==> src/rtl/add_serial.sv <==
// Digit-serial adder/subtractor: latches operands, adds DIGIT bits per cycle
// through a RUN phase, then holds the result in DONE until it is consumed.
`timescale 1ns/1ps
module add_serial #(
   parameter int WIDTH = 32,
   parameter int DIGIT = 8
) (
   input  logic             clk,
   input  logic             rst_n,
   input  logic             in_valid,
   output logic             in_ready,
   input  logic [WIDTH-1:0] a,
   input  logic [WIDTH-1:0] b,
   input  logic             cin,
   input  logic             sub,
   output logic             out_valid,
   input  logic             out_ready,
   output logic [WIDTH-1:0] sum,
   output logic             cout,
   output logic             ovf
);
   localparam int NDIG = WIDTH / DIGIT;
   localparam int KW   = (NDIG > 1) ? $clog2(NDIG) : 1;
   localparam logic [KW-1:0] K_LAST = KW'(NDIG - 1);

   typedef enum logic [1:0] {IDLE, RUN, DONE} state_t;

   state_t           state_q, state_d;
   logic [WIDTH-1:0] a_q, a_d;
   logic [WIDTH-1:0] b_q, b_d;
   logic [WIDTH-1:0] sum_q, sum_d;
   logic             carry_q, carry_d;
   logic             cout_q, cout_d;
   logic             ovf_q, ovf_d;
   logic [KW-1:0]    k_q, k_d;

   logic [DIGIT-1:0] dig_a, dig_b, dig_s;
   logic             dig_c;

   always_comb begin
      dig_a = '0;
      dig_b = '0;
      for (int i = 0; i < NDIG; i++) begin
         if (k_q == KW'(i)) begin
            dig_a = a_q[i*DIGIT +: DIGIT];
            dig_b = b_q[i*DIGIT +: DIGIT];
         end
      end
   end

   assign {dig_c, dig_s} = {1'b0, dig_a} + {1'b0, dig_b} + {{DIGIT{1'b0}}, carry_q};

   always_comb begin
      state_d = state_q;
      a_d     = a_q;
      b_d     = b_q;
      sum_d   = sum_q;
      carry_d = carry_q;
      cout_d  = cout_q;
      ovf_d   = ovf_q;
      k_d     = k_q;
      case (state_q)
         IDLE: begin
            if (in_valid) begin
               // Subtraction is A + ~B + ~borrow, so the adder path is shared.
               a_d     = a;
               b_d     = sub ? ~b : b;
               carry_d = sub ? ~cin : cin;
               k_d     = '0;
               state_d = RUN;
            end
         end
         RUN: begin
            for (int i = 0; i < NDIG; i++) begin
               if (k_q == KW'(i)) begin
                  sum_d[i*DIGIT +: DIGIT] = dig_s;
               end
            end
            carry_d = dig_c;
            if (k_q == K_LAST) begin
               cout_d  = dig_c;
               // a^b^s at the MSB recovers the carry into that bit.
               ovf_d   = a_q[WIDTH-1] ^ b_q[WIDTH-1] ^ dig_s[DIGIT-1] ^ dig_c;
               k_d     = '0;
               state_d = DONE;
            end else begin
               k_d = k_q + KW'(1);
            end
         end
         DONE: begin
            if (out_ready) begin
               state_d = IDLE;
            end
         end
         default: state_d = IDLE;
      endcase
   end

   always_ff @(posedge clk or negedge rst_n) begin
      if (!rst_n) begin
         state_q <= IDLE;
         a_q     <= '0;
         b_q     <= '0;
         sum_q   <= '0;
         carry_q <= 1'b0;
         cout_q  <= 1'b0;
         ovf_q   <= 1'b0;
         k_q     <= '0;
      end else begin
         state_q <= state_d;
         a_q     <= a_d;
         b_q     <= b_d;
         sum_q   <= sum_d;
         carry_q <= carry_d;
         cout_q  <= cout_d;
         ovf_q   <= ovf_d;
         k_q     <= k_d;
      end
   end

   assign in_ready  = (state_q == IDLE);
   assign out_valid = (state_q == DONE);
   assign sum       = sum_q;
   assign cout      = cout_q;
   assign ovf       = ovf_q;
endmodule

==> config.mk <==
export PLATFORM = ihp-sg13g2
export DESIGN_NAME = add_serial
export DESIGN_NICKNAME = d
export VERILOG_FILES = /design/src/rtl/add_serial.sv
export SDC_FILE = /design/constraint.sdc
export NUM_CORES = 1
export LEC_CHECK = 0
export BUFFER_PORTS_ARGS = -buffer_cell sg13g2_buf_1
export CAP_MARGIN = 20
export CORE_UTILIZATION = 42
export DETAILED_ROUTE_END_ITERATION = 10
export GPL_ROUTABILITY_DRIVEN = 0
export PLACE_DENSITY = 0.69
export SLEW_MARGIN = 10
export SYNTH_ARGS = -nofsm -noshare
export SYNTH_HDL_FRONTEND = slang
export SYNTH_SLANG_ARGS = --single-unit
export TNS_END_PERCENT = 30
==> constraint.sdc <==
create_clock -name clk -period 2.1 [get_ports clk]
set_input_delay 0.105 -clock clk [delete_from_list [all_inputs] [get_ports clk]]
set_output_delay 0.105 -clock clk [all_outputs]
set_load 0.02 [all_outputs]
==> run_summary.xml, run 1 <==
<?xml version="1.0" encoding="UTF-8"?>
<metrics>
  <group name="route">
    <metric name="routed_wirelength" unit="mm">17.1</metric>
    <metric name="postRouteAntennaNets" unit="">0</metric>
    <metric name="drcViolationCount" unit="">0</metric>
    <metric name="dr.pass1.iters" unit="">4</metric>
    <metric name="drt_first_iter_violations" unit="">222</metric>
    <metric name="final_routed_wire_length_divided_by_cell_count" unit="um">28.8</metric>
    <metric name="vias" unit="">3555</metric>
    <metric name="route.detailed.vias_per_inst" unit="">5.98</metric>
  </group>
  <group name="sta">
    <metric name="slew_viol_final" unit="">0</metric>
    <metric name="unrepaired_setup_endpoints_after_global_routing" unit="">no</metric>
    <metric name="timing.final.setup_violations" unit="">0</metric>
    <metric name="fin_crit" unit="ps">1920</metric>
    <metric name="timing.max_slew.rel_slack" unit="">0.879</metric>
    <metric name="final.setup.tns" unit="ps">0</metric>
    <metric name="pins_over_their_fanout_limit" unit="">1</metric>
    <metric name="final_worst_path_cycle_share" unit="">0.914</metric>
    <metric name="worst_slack" unit="ps">182</metric>
    <metric name="finalHoldViolations" unit="">0</metric>
    <metric name="clock_skew" unit="ps">7.89</metric>
    <metric name="worstMarginPinSlew" unit="ps">303</metric>
    <metric name="achievable-frequency" unit="MHz">521</metric>
  </group>
  <group name="place">
    <metric name="hpwl" unit="mm">13.5</metric>
    <metric name="dp_slack" unit="ps">178</metric>
    <metric name="io_buffer_count" unit="">105</metric>
  </group>
  <group name="yosys">
    <metric name="syn_nets" unit="">490</metric>
    <metric name="synth.cells.most_frequent" unit="">sg13g2_dfrbpq_1 (103), sg13g2_mux2_1 (64), sg13g2_o21ai_1 (46), sg13g2_xnor2_1 (46), sg13g2_nand2_1 (42)</metric>
    <metric name="ys_ff_latch" unit="">103</metric>
    <metric name="syn_area_per_cell" unit="um2">22.0</metric>
    <metric name="library_cell_with_the_highest_instance_count_after_synthesis" unit="">sg13g2_dfrbpq_1</metric>
    <metric name="synthesis.instances" unit="">420</metric>
    <metric name="synth_top_area_share" unit="">0.546</metric>
    <metric name="ys_dominant_reg_cell" unit="">sg13g2_dfrbpq_1</metric>
    <metric name="synth_top_cells_by_area" unit="">sg13g2_dfrbpq_1 (55%), sg13g2_mux2_1 (13%), sg13g2_xnor2_1 (7.2%), sg13g2_mux4_1 (6.6%), sg13g2_o21ai_1 (4.5%)</metric>
    <metric name="synth_area_leader_cell" unit="">sg13g2_dfrbpq_1</metric>
    <metric name="synth_area" unit="um2">9250</metric>
    <metric name="yosysWarningCount" unit="">1</metric>
    <metric name="post_synth_num_cell_types" unit="">33</metric>
    <metric name="synth.yosys.seq_area_share" unit="">0.546</metric>
  </group>
  <group name="floorplan">
    <metric name="placement_rows" unit="">38</metric>
    <metric name="initial_utilization" unit="">0.436</metric>
    <metric name="core_area" unit="um2">21200</metric>
    <metric name="tapCellCount" unit="">0</metric>
    <metric name="die_w" unit="um">183</metric>
    <metric name="die_area" unit="um2">33600</metric>
    <metric name="ioPinCount" unit="">106</metric>
    <metric name="floorplan.die.height" unit="um">183</metric>
  </group>
  <group name="clock_tree">
    <metric name="cts_made_buffers" unit="">17</metric>
    <metric name="cts_repair_resize_count" unit="">0</metric>
    <metric name="cts_tree" unit="">built</metric>
    <metric name="htreeDepth" unit="">4</metric>
    <metric name="clock-root-buffer" unit="">sg13g2_buf_8</metric>
    <metric name="clkLatencyLatePin" unit="ps">300</metric>
    <metric name="numClockSinks" unit="">103</metric>
    <metric name="path_clk_slew" unit="ps">30</metric>
    <metric name="ctsLongestPathBuffers" unit="">2</metric>
  </group>
  <group name="job">
    <metric name="max-cap-violations" unit="">0</metric>
  </group>
  <group name="global_routing">
    <metric name="via_count_of_the_first_global_routing_pass" unit="">3908</metric>
    <metric name="maximum_number_of_pins_on_one_net_before_global_route_repair" unit="">17</metric>
    <metric name="global_route.overflow_total" unit="">0</metric>
    <metric name="global_route_wire_length_before_repair" unit="mm">26.4</metric>
    <metric name="number_of_antenna_violations_at_the_first_check_in_global_routing" unit="">0</metric>
    <metric name="track_usage" unit="">0.0690</metric>
  </group>
  <group name="worst_hold_path">
    <metric name="hold_class" unit="">in -&gt; reg</metric>
  </group>
  <group name="status">
    <metric name="run_status" unit="">finished, violations left</metric>
    <metric name="violations" unit="">fanout limit</metric>
  </group>
  <group name="cells_and_area">
    <metric name="fraction_of_layout_cells_with_a_size_suffix_above_1" unit="">0.0438</metric>
    <metric name="multi_input_comb_area" unit="um2">3840</metric>
    <metric name="antennaDiodeCount" unit="">0</metric>
    <metric name="regArea" unit="um2">5050</metric>
    <metric name="final_net_count" unit="">657</metric>
    <metric name="area.growth.synth_to_final" unit="%">22.2</metric>
    <metric name="n_fill_cell" unit="">1119</metric>
  </group>
  <group name="critical_path">
    <metric name="setup.worst_path.start_class" unit="">flip-flop</metric>
    <metric name="critical-path-slowest-cell" unit="">sg13g2_dfrbpq_1</metric>
    <metric name="timing_worst_setup_path_type" unit="">reg -&gt; reg</metric>
    <metric name="crit_path_start" unit="">k_q[1]</metric>
    <metric name="worst_path_cell_chain" unit="">buf_1 &gt; mux4_1 &gt; a21oi_1 &gt; nor3_2 &gt; o21ai_1 &gt; o21ai_1 &gt; a221oi_1 &gt; nor4_2 &gt; mux2_1</metric>
    <metric name="capture_point_of_the_critical_path" unit="">sum[7]</metric>
    <metric name="worst_path_largest_cell_delay" unit="ps">300</metric>
    <metric name="cp_max_fo" unit="">6</metric>
    <metric name="timing.reg2reg.worst_path_depth" unit="">9</metric>
    <metric name="critical_path_arrival" unit="ps">2100</metric>
    <metric name="critical-path-top-cell-by-count" unit="">sg13g2_o21ai_1</metric>
    <metric name="critical_path.endpoint_type" unit="">flip-flop</metric>
    <metric name="rr_startpoint" unit="">k_q[1]</metric>
    <metric name="crit-reg2reg-capture" unit="">sum[7]</metric>
    <metric name="reg2reg_setup_slack" unit="ps">180</metric>
    <metric name="timing.critical_path.required" unit="ps">2280</metric>
  </group>
</metrics>
registers in the layout (all words and copies together) (netlist names):
register,count
state_q,2
cout,1
carry_q,1
a_q,32
sum,32
ovf,1
k_q,2
b_q,32
metrics by stage:
stage          hold slack, ps  std cells   util  cell area [um2]
3_3_place_gp              275        539  0.473            10000
3_5_place_dp              277        539  0.473            10000
2_1_floorplan             202        420      -             9250
5_1_grt                0.0520        594  0.532            11300
6_report                 19.5        594  0.532            11300
4_1_cts                 0.223        583  0.524            11100
worst min path at each step:
| stage | cells after the start | startpoint | end |
|---|---|---|---|
| 2_1_floorplan | 0 | rst_n | a_q[0] |
| 3_3_place_gp | 2 | b_q[8] | b_q[8] |
| 3_5_place_dp | 2 | b_q[6] | b_q[6] |
| 4_1_cts | 2 | a[10] | a_q[10] |
| 5_1_grt | 2 | a[11] | a_q[11] |
| 6_report | 2 | a[11] | a_q[11] |
routing by layer:
layer	part of all wire	routed length (um)	global-route usage
Metal2	0.53	9030	0.168
Metal5	0	0	0
Metal4	0.019	331	0.00134
Metal3	0.45	7770	0.113
layout by cell type (no fill, tap or decap), drive strengths merged:
cell type / count
mux2: 64
nand2: 42
dlygate4sd3: 28
dfrbpq: 103
and4: 1
xnor2: 46
nor2: 14
and3: 5
nand3: 6
inv: 15
nand4: 1
mux4: 16
nor2b: 1
a221oi: 3
xor2: 3
nor4: 3
a22oi: 2
or4: 1
nor3: 3
a21oi: 8
or3: 3
and2: 3
o21ai: 46
nand3b: 1
nand2b: 5
or2: 1
a21o: 1
buf: 169
cells by family (layout without fill, tap and decap cells):
| group | count (synthesis) | in the layout | synth area share |
|---|---|---|---|
| buf+inv | 38 | 212 | 0.0394 |
| xor+xnor | 49 | 49 | 0.0769 |
| compound gates | 60 | 60 | 0.0620 |
| simple gates | 90 | 90 | 0.0847 |
| mux | 80 | 80 | 0.191 |
| flops | 103 | 103 | 0.546 |
layout make-up:
type	count	area share
multi-input combinational	279	0.340
inverter	6	0.00289
clock inverter	9	0.00433
sequential	103	0.446
timing repair buffer	180	0.140
clock buffer	17	0.0663
worst max-delay path, delay by kind of cell, from the launching register on:
kind            cells  cell delay (ps)
compound gates      4              600
simple gates        2              370
mux                 2              320
flops               1              300
buf+inv             1              200
what timing repair did:
item	4_1_cts	5_1_grt
setup endpoints to repair	0	3
setup buffers	0	1
endpoints found under the hold margin	18	10
hold buffers	18	10
Power of run 1 is left out: the tool's default activity adds up to more than one toggle a clock period on the data nets, which glitch-free logic cannot reach.
==> inputs of run 2 (changes only) <==
Settings changed: PLACE_DENSITY 0.69 to 0.72.
Clock period 2.1 ns to 1.5 ns, I/O delays scaled along.
==> run_summary.xml, run 2 (synthesized netlist as in run 1, its figures left out) <==
<?xml version="1.0" encoding="UTF-8"?>
<metrics>
  <group name="route">
    <metric name="drt_first_iter_violations" unit="">275</metric>
    <metric name="final_routed_wire_length_divided_by_cell_count" unit="um">27.9</metric>
    <metric name="postRouteAntennaNets" unit="">0</metric>
    <metric name="routed_wirelength" unit="mm">18.7</metric>
    <metric name="vias" unit="">3986</metric>
    <metric name="drcViolationCount" unit="">0</metric>
    <metric name="dr.pass1.iters" unit="">4</metric>
    <metric name="route.detailed.vias_per_inst" unit="">5.94</metric>
  </group>
  <group name="cells_and_area">
    <metric name="n_fill_cell" unit="">1029</metric>
    <metric name="finalInstanceArea" unit="um2">12200</metric>
    <metric name="area.growth.synth_to_final" unit="%">31.8</metric>
    <metric name="final_cell_mix" unit="">sg13g2_buf_1 (187), sg13g2_dfrbpq_1 (101), sg13g2_mux2_1 (64), sg13g2_dlygate4sd3_1 (48)</metric>
    <metric name="final_net_count" unit="">734</metric>
    <metric name="fraction_of_layout_cells_with_a_size_suffix_above_1" unit="">0.0730</metric>
    <metric name="final_core_area_utilization" unit="">0.574</metric>
    <metric name="antennaDiodeCount" unit="">0</metric>
    <metric name="final_common_cell" unit="">sg13g2_buf_1</metric>
  </group>
  <group name="global_routing">
    <metric name="grt_use_metal3" unit="">0.112</metric>
    <metric name="number_of_antenna_violations_at_the_first_check_in_global_routing" unit="">0</metric>
    <metric name="global_route_wire_length_before_repair" unit="mm">28.9</metric>
    <metric name="gr-max-usage-layer" unit="">Metal2</metric>
    <metric name="grt_util_metal2" unit="">0.201</metric>
    <metric name="maximum_number_of_pins_on_one_net_before_global_route_repair" unit="">17</metric>
    <metric name="global_route.overflow_total" unit="">0</metric>
    <metric name="track_usage" unit="">0.0762</metric>
    <metric name="globalRoutemetal4Util" unit="">0.00134</metric>
    <metric name="via_count_of_the_first_global_routing_pass" unit="">4126</metric>
  </group>
  <group name="job">
    <metric name="max-cap-violations" unit="">0</metric>
  </group>
  <group name="sta">
    <metric name="worst_slack" unit="ps">-270</metric>
    <metric name="finalHoldViolations" unit="">0</metric>
    <metric name="whs" unit="ps">4.90</metric>
    <metric name="timing.final.setup_violations" unit="">27</metric>
    <metric name="unrepaired_setup_endpoints_after_global_routing" unit="">yes</metric>
    <metric name="fin_crit" unit="ps">1770</metric>
    <metric name="slew_viol_final" unit="">0</metric>
    <metric name="clock_skew" unit="ps">11.5</metric>
    <metric name="worstMarginPinSlew" unit="ps">300</metric>
    <metric name="pins_over_their_fanout_limit" unit="">1</metric>
    <metric name="achievable-frequency" unit="MHz">565</metric>
    <metric name="final.setup.tns" unit="ps">-4210</metric>
    <metric name="timing.max_slew.rel_slack" unit="">0.880</metric>
    <metric name="final_worst_path_cycle_share" unit="">1.18</metric>
  </group>
  <group name="worst_hold_path">
    <metric name="hold_start" unit="">b[4]</metric>
    <metric name="hold_depth" unit="">3</metric>
    <metric name="timing.hold.worst_endpoint" unit="">b_q[4]</metric>
    <metric name="hold_class" unit="">in -&gt; reg</metric>
  </group>
  <group name="clock_tree">
    <metric name="cts_made_buffers" unit="">17</metric>
    <metric name="ctsLongestPathBuffers" unit="">2</metric>
    <metric name="cts_tree" unit="">built</metric>
    <metric name="clkLatencyLatePin" unit="ps">300</metric>
    <metric name="clock-root-buffer" unit="">sg13g2_buf_8</metric>
    <metric name="htreeDepth" unit="">4</metric>
    <metric name="path_clk_slew" unit="ps">30</metric>
    <metric name="numClockSinks" unit="">103</metric>
  </group>
  <group name="critical_path">
    <metric name="cp_max_fo" unit="">5</metric>
    <metric name="rr_startpoint" unit="">k_q[0]</metric>
    <metric name="critical_path_arrival" unit="ps">1950</metric>
    <metric name="timing.critical_path.required" unit="ps">1680</metric>
    <metric name="critical_path.endpoint_type" unit="">flip-flop</metric>
    <metric name="reg2reg_setup_slack" unit="ps">-270</metric>
    <metric name="crit-reg2reg-capture" unit="">sum[6]</metric>
    <metric name="timing_worst_setup_path_type" unit="">reg -&gt; reg</metric>
    <metric name="setup.worst_path.start_class" unit="">flip-flop</metric>
    <metric name="timing.reg2reg.worst_path_depth" unit="">11</metric>
  </group>
  <group name="floorplan">
    <metric name="initial_utilization" unit="">0.436</metric>
    <metric name="placement_rows" unit="">38</metric>
    <metric name="tapCellCount" unit="">0</metric>
    <metric name="die_w" unit="um">183</metric>
    <metric name="ioPinCount" unit="">106</metric>
    <metric name="core_area" unit="um2">21200</metric>
    <metric name="floorplan.die.height" unit="um">183</metric>
    <metric name="die_area" unit="um2">33600</metric>
  </group>
  <group name="status">
    <metric name="run_status" unit="">finished, violations left</metric>
    <metric name="violations" unit="">fanout limit, setup timing</metric>
  </group>
  <group name="place">
    <metric name="io_buffer_count" unit="">105</metric>
    <metric name="hpwl" unit="mm">14.4</metric>
    <metric name="postPlaceCellArea" unit="um2">10500</metric>
  </group>
</metrics>
==> run 2: what timing repair did <==
action,in CTS,in global routing
hold buffers,48,0
pin swaps,10,11
setup buffers,2,5
setup endpoints to repair,27,27
hold endpoints to repair,48,0
resized for setup,4,10
==> run 2: cell type report <==
| type | count | area (um2) | area share |
|---|---|---|---|
| clock buffer | 17 | 749 | 0.0614 |
| clock inverter | 9 | 49.0 | 0.00402 |
| inverter | 6 | 32.7 | 0.00268 |
| multi-input combinational | 279 | 3860 | 0.317 |
| sequential | 103 | 5050 | 0.414 |
| timing repair buffer | 257 | 2450 | 0.201 |
==> run 2: critical path: stages (launching register included) <==
cell and delay, ps:
sg13g2_dfrbpq_2 210, sg13g2_buf_8 90, sg13g2_buf_2 80, sg13g2_buf_8 70
sg13g2_mux4_1 270, sg13g2_nand3b_1 130, sg13g2_o21ai_1 170, sg13g2_o21ai_1 140
sg13g2_buf_2 110, sg13g2_a21oi_2 70, sg13g2_xnor2_1 170, sg13g2_mux2_1 140
==> run 2: how the worst max path moves through the flow <==
stage	to	cells past startpoint	slack, ps	start
after floorplan	sum[7]	10	-110	k_q[0]
after global placement	sum[6]	10	-130	k_q[0]
after CTS	sum[6]	10	-220	k_q[0]
after global routing	sum[14]	10	-360	k_q[0]
final	sum[6]	11	-270	k_q[0]
after detailed placement	sum[14]	10	-220	k_q[0]
==> run 2: through the flow <==
| step | setup WS, ps | instances |
|---|---|---|
| 2_1_floorplan | -115 | 420 |
| 3_3_place_gp | -126 | 590 |
| 3_5_place_dp | -216 | 590 |
| 4_1_cts | -218 | 666 |
| 5_1_grt | -360 | 671 |
| 6_report | -270 | 671 |
==> run 2: routing by layer <==
metal,up-vias,wire length (um)
Metal1,2070,-
Metal4,0,720
Metal3,105,7740
Metal5,-,0
Metal2,1811,10300
Power of run 2 is left out for the same reason.
==> inputs of run 3 (changes only) <==
Settings changed: GPL_TIMING_DRIVEN from default to 0, MAX_ROUTING_LAYER from default to Metal4.
==> run_summary.xml, run 3 (synthesized netlist as in run 1, its figures left out) <==
<?xml version="1.0" encoding="UTF-8"?>
<metrics>
  <group name="clock_tree">
    <metric name="path_clk_slew" unit="ps">30</metric>
    <metric name="numClockSinks" unit="">103</metric>
    <metric name="clkLatencyLatePin" unit="ps">310</metric>
    <metric name="clock-root-buffer" unit="">sg13g2_buf_8</metric>
    <metric name="cts_tree" unit="">built</metric>
    <metric name="cts_made_buffers" unit="">17</metric>
    <metric name="htreeDepth" unit="">4</metric>
    <metric name="ctsLongestPathBuffers" unit="">2</metric>
  </group>
  <group name="job">
    <metric name="max-cap-violations" unit="">0</metric>
  </group>
  <group name="sta">
    <metric name="worst_slack" unit="ps">-415</metric>
    <metric name="fin_crit" unit="ps">1920</metric>
    <metric name="pins_over_their_fanout_limit" unit="">1</metric>
    <metric name="unrepaired_setup_endpoints_after_global_routing" unit="">yes</metric>
    <metric name="finalHoldViolations" unit="">0</metric>
    <metric name="clock_skew" unit="ps">11.3</metric>
    <metric name="timing.final.setup_violations" unit="">27</metric>
    <metric name="worstMarginPinSlew" unit="ps">297</metric>
    <metric name="final_worst_path_cycle_share" unit="">1.28</metric>
    <metric name="achievable-frequency" unit="MHz">522</metric>
    <metric name="timing.max_slew.rel_slack" unit="">0.882</metric>
    <metric name="slew_viol_final" unit="">0</metric>
    <metric name="final.setup.tns" unit="ps">-5990</metric>
  </group>
  <group name="route">
    <metric name="postRouteAntennaNets" unit="">0</metric>
    <metric name="route.detailed.vias_per_inst" unit="">6.07</metric>
    <metric name="vias" unit="">4106</metric>
    <metric name="drcViolationCount" unit="">0</metric>
    <metric name="routed_wirelength" unit="mm">20.5</metric>
    <metric name="drt_first_iter_violations" unit="">241</metric>
    <metric name="dr.pass1.iters" unit="">4</metric>
    <metric name="final_routed_wire_length_divided_by_cell_count" unit="um">30.4</metric>
  </group>
  <group name="critical_path">
    <metric name="critical-path-slowest-cell" unit="">sg13g2_mux4_1</metric>
    <metric name="critical_path_arrival" unit="ps">2100</metric>
    <metric name="critical_path.endpoint_type" unit="">flip-flop</metric>
    <metric name="timing_worst_setup_path_type" unit="">reg -&gt; reg</metric>
    <metric name="worst_path_cell_chain" unit="">buf_16 &gt; buf_16 &gt; buf_16 &gt; mux4_1 &gt; a22oi_1 &gt; nand3_1 &gt; o21ai_1 &gt; o21ai_1 &gt; buf_1 &gt; and4_1 &gt; nor4_2 &gt; mux2_1</metric>
    <metric name="cp_max_fo" unit="">8</metric>
    <metric name="worst_path_largest_cell_delay" unit="ps">240</metric>
    <metric name="timing.critical_path.required" unit="ps">1680</metric>
    <metric name="timing.critical_path.max_delay_family" unit="">compound AO/OA/AOI/OAI gates</metric>
    <metric name="setup.worst_path.start_class" unit="">flip-flop</metric>
    <metric name="critical_path.n_buffers_inverters" unit="">4</metric>
    <metric name="critical-path-top-cell-by-count" unit="">sg13g2_buf_16</metric>
  </group>
  <group name="floorplan">
    <metric name="die_area" unit="um2">33600</metric>
    <metric name="tapCellCount" unit="">0</metric>
    <metric name="die_w" unit="um">183</metric>
    <metric name="ioPinCount" unit="">106</metric>
    <metric name="core_area" unit="um2">21200</metric>
    <metric name="floorplan.die.height" unit="um">183</metric>
    <metric name="placement_rows" unit="">38</metric>
    <metric name="initial_utilization" unit="">0.436</metric>
  </group>
  <group name="place">
    <metric name="cell_total_after_placement" unit="">560</metric>
    <metric name="io_buffer_count" unit="">104</metric>
    <metric name="dp_slack" unit="ps">-723</metric>
    <metric name="hpwl" unit="mm">15.1</metric>
  </group>
  <group name="cells_and_area">
    <metric name="fin_cells" unit="">676</metric>
    <metric name="fraction_of_layout_cells_with_a_size_suffix_above_1" unit="">0.0799</metric>
    <metric name="final_core_area_utilization" unit="">0.588</metric>
    <metric name="area.growth.synth_to_final" unit="%">34.9</metric>
    <metric name="final_common_cell" unit="">sg13g2_buf_1</metric>
    <metric name="antennaDiodeCount" unit="">0</metric>
    <metric name="final_net_count" unit="">739</metric>
    <metric name="final_cell_mix" unit="">sg13g2_buf_1 (179), sg13g2_dfrbpq_1 (101), sg13g2_mux2_1 (64), sg13g2_dlygate4sd3_1 (60)</metric>
  </group>
  <group name="global_routing">
    <metric name="maximum_number_of_pins_on_one_net_before_global_route_repair" unit="">17</metric>
    <metric name="number_of_antenna_violations_at_the_first_check_in_global_routing" unit="">0</metric>
    <metric name="track_usage" unit="">0.115</metric>
    <metric name="via_count_of_the_first_global_routing_pass" unit="">4318</metric>
    <metric name="global_route.overflow_total" unit="">0</metric>
    <metric name="global_route_wire_length_before_repair" unit="mm">31.0</metric>
  </group>
  <group name="worst_hold_path">
    <metric name="hold_class" unit="">in -&gt; reg</metric>
  </group>
  <group name="status">
    <metric name="run_status" unit="">finished, violations left</metric>
    <metric name="violations" unit="">fanout limit, setup timing</metric>
  </group>
</metrics>
## run 3: cell count changes in the layout (fill, tap and decap cells not counted), sizes merged
cell,before,now
dlygate4sd3,48,60
buf,226,219
## run 3: area by class of cell
cell class / count / area (um2)
Multi-Input combinational cell: 279 / 3880
Sequential cell: 103 / 5050
Buffer: 30 / 339
Fill cell: 1015 / 8760
Timing Repair Buffer: 232 / 2380
Inverter: 6 / 32.7
Clock buffer: 17 / 749
Clock inverter: 9 / 49.0
## run 3: final timing paths
kind,start,endpoint,slack (ps),cells after the start
min reg2reg,b_q[19],b_q[19],280,2
max in group asynchronous,rst_n,b_q[8],540,6
max,k_q[0],sum[7],-420,12
min in group asynchronous,rst_n,a_q[6],260,3
min,b[3],b_q[3],4,3
max reg2reg,k_q[0],sum[7],-420,12
## run 3: repair_timing
item,4_1_cts,5_1_grt
endpoints found under the hold margin,55,5
hold buffers,55,5
setup buffers,23,10
pin swaps,17,13
endpoints found under the setup margin,60,59
resized for setup,22,17
## run 3: worst min-delay path: stages
cell and delay [ps]:
sg13g2_buf_1 60, sg13g2_xnor2_1 80, sg13g2_o21ai_1 50
## run 3: stage by stage
stage                     hold slack, ps  instance area (um2)
after floorplan                      172                 9250
after global placement               266                10000
after detailed placement             267                10300
after CTS                           2.70                12300
after global routing                7.37                12500
final                               3.84                12500
## run 3: metal layers
| metal | vias up | global-route usage | routed length (um) |
|---|---|---|---|
| Metal1 | 2088 | - | - |
| Metal3 | 96 | 0.127 | 8740 |
| Metal2 | 1922 | 0.213 | 11200 |
| Metal5 | - | - | 0 |
| Metal4 | 0 | 0.000534 | 663 |
Power of run 3 is left out for the same reason.
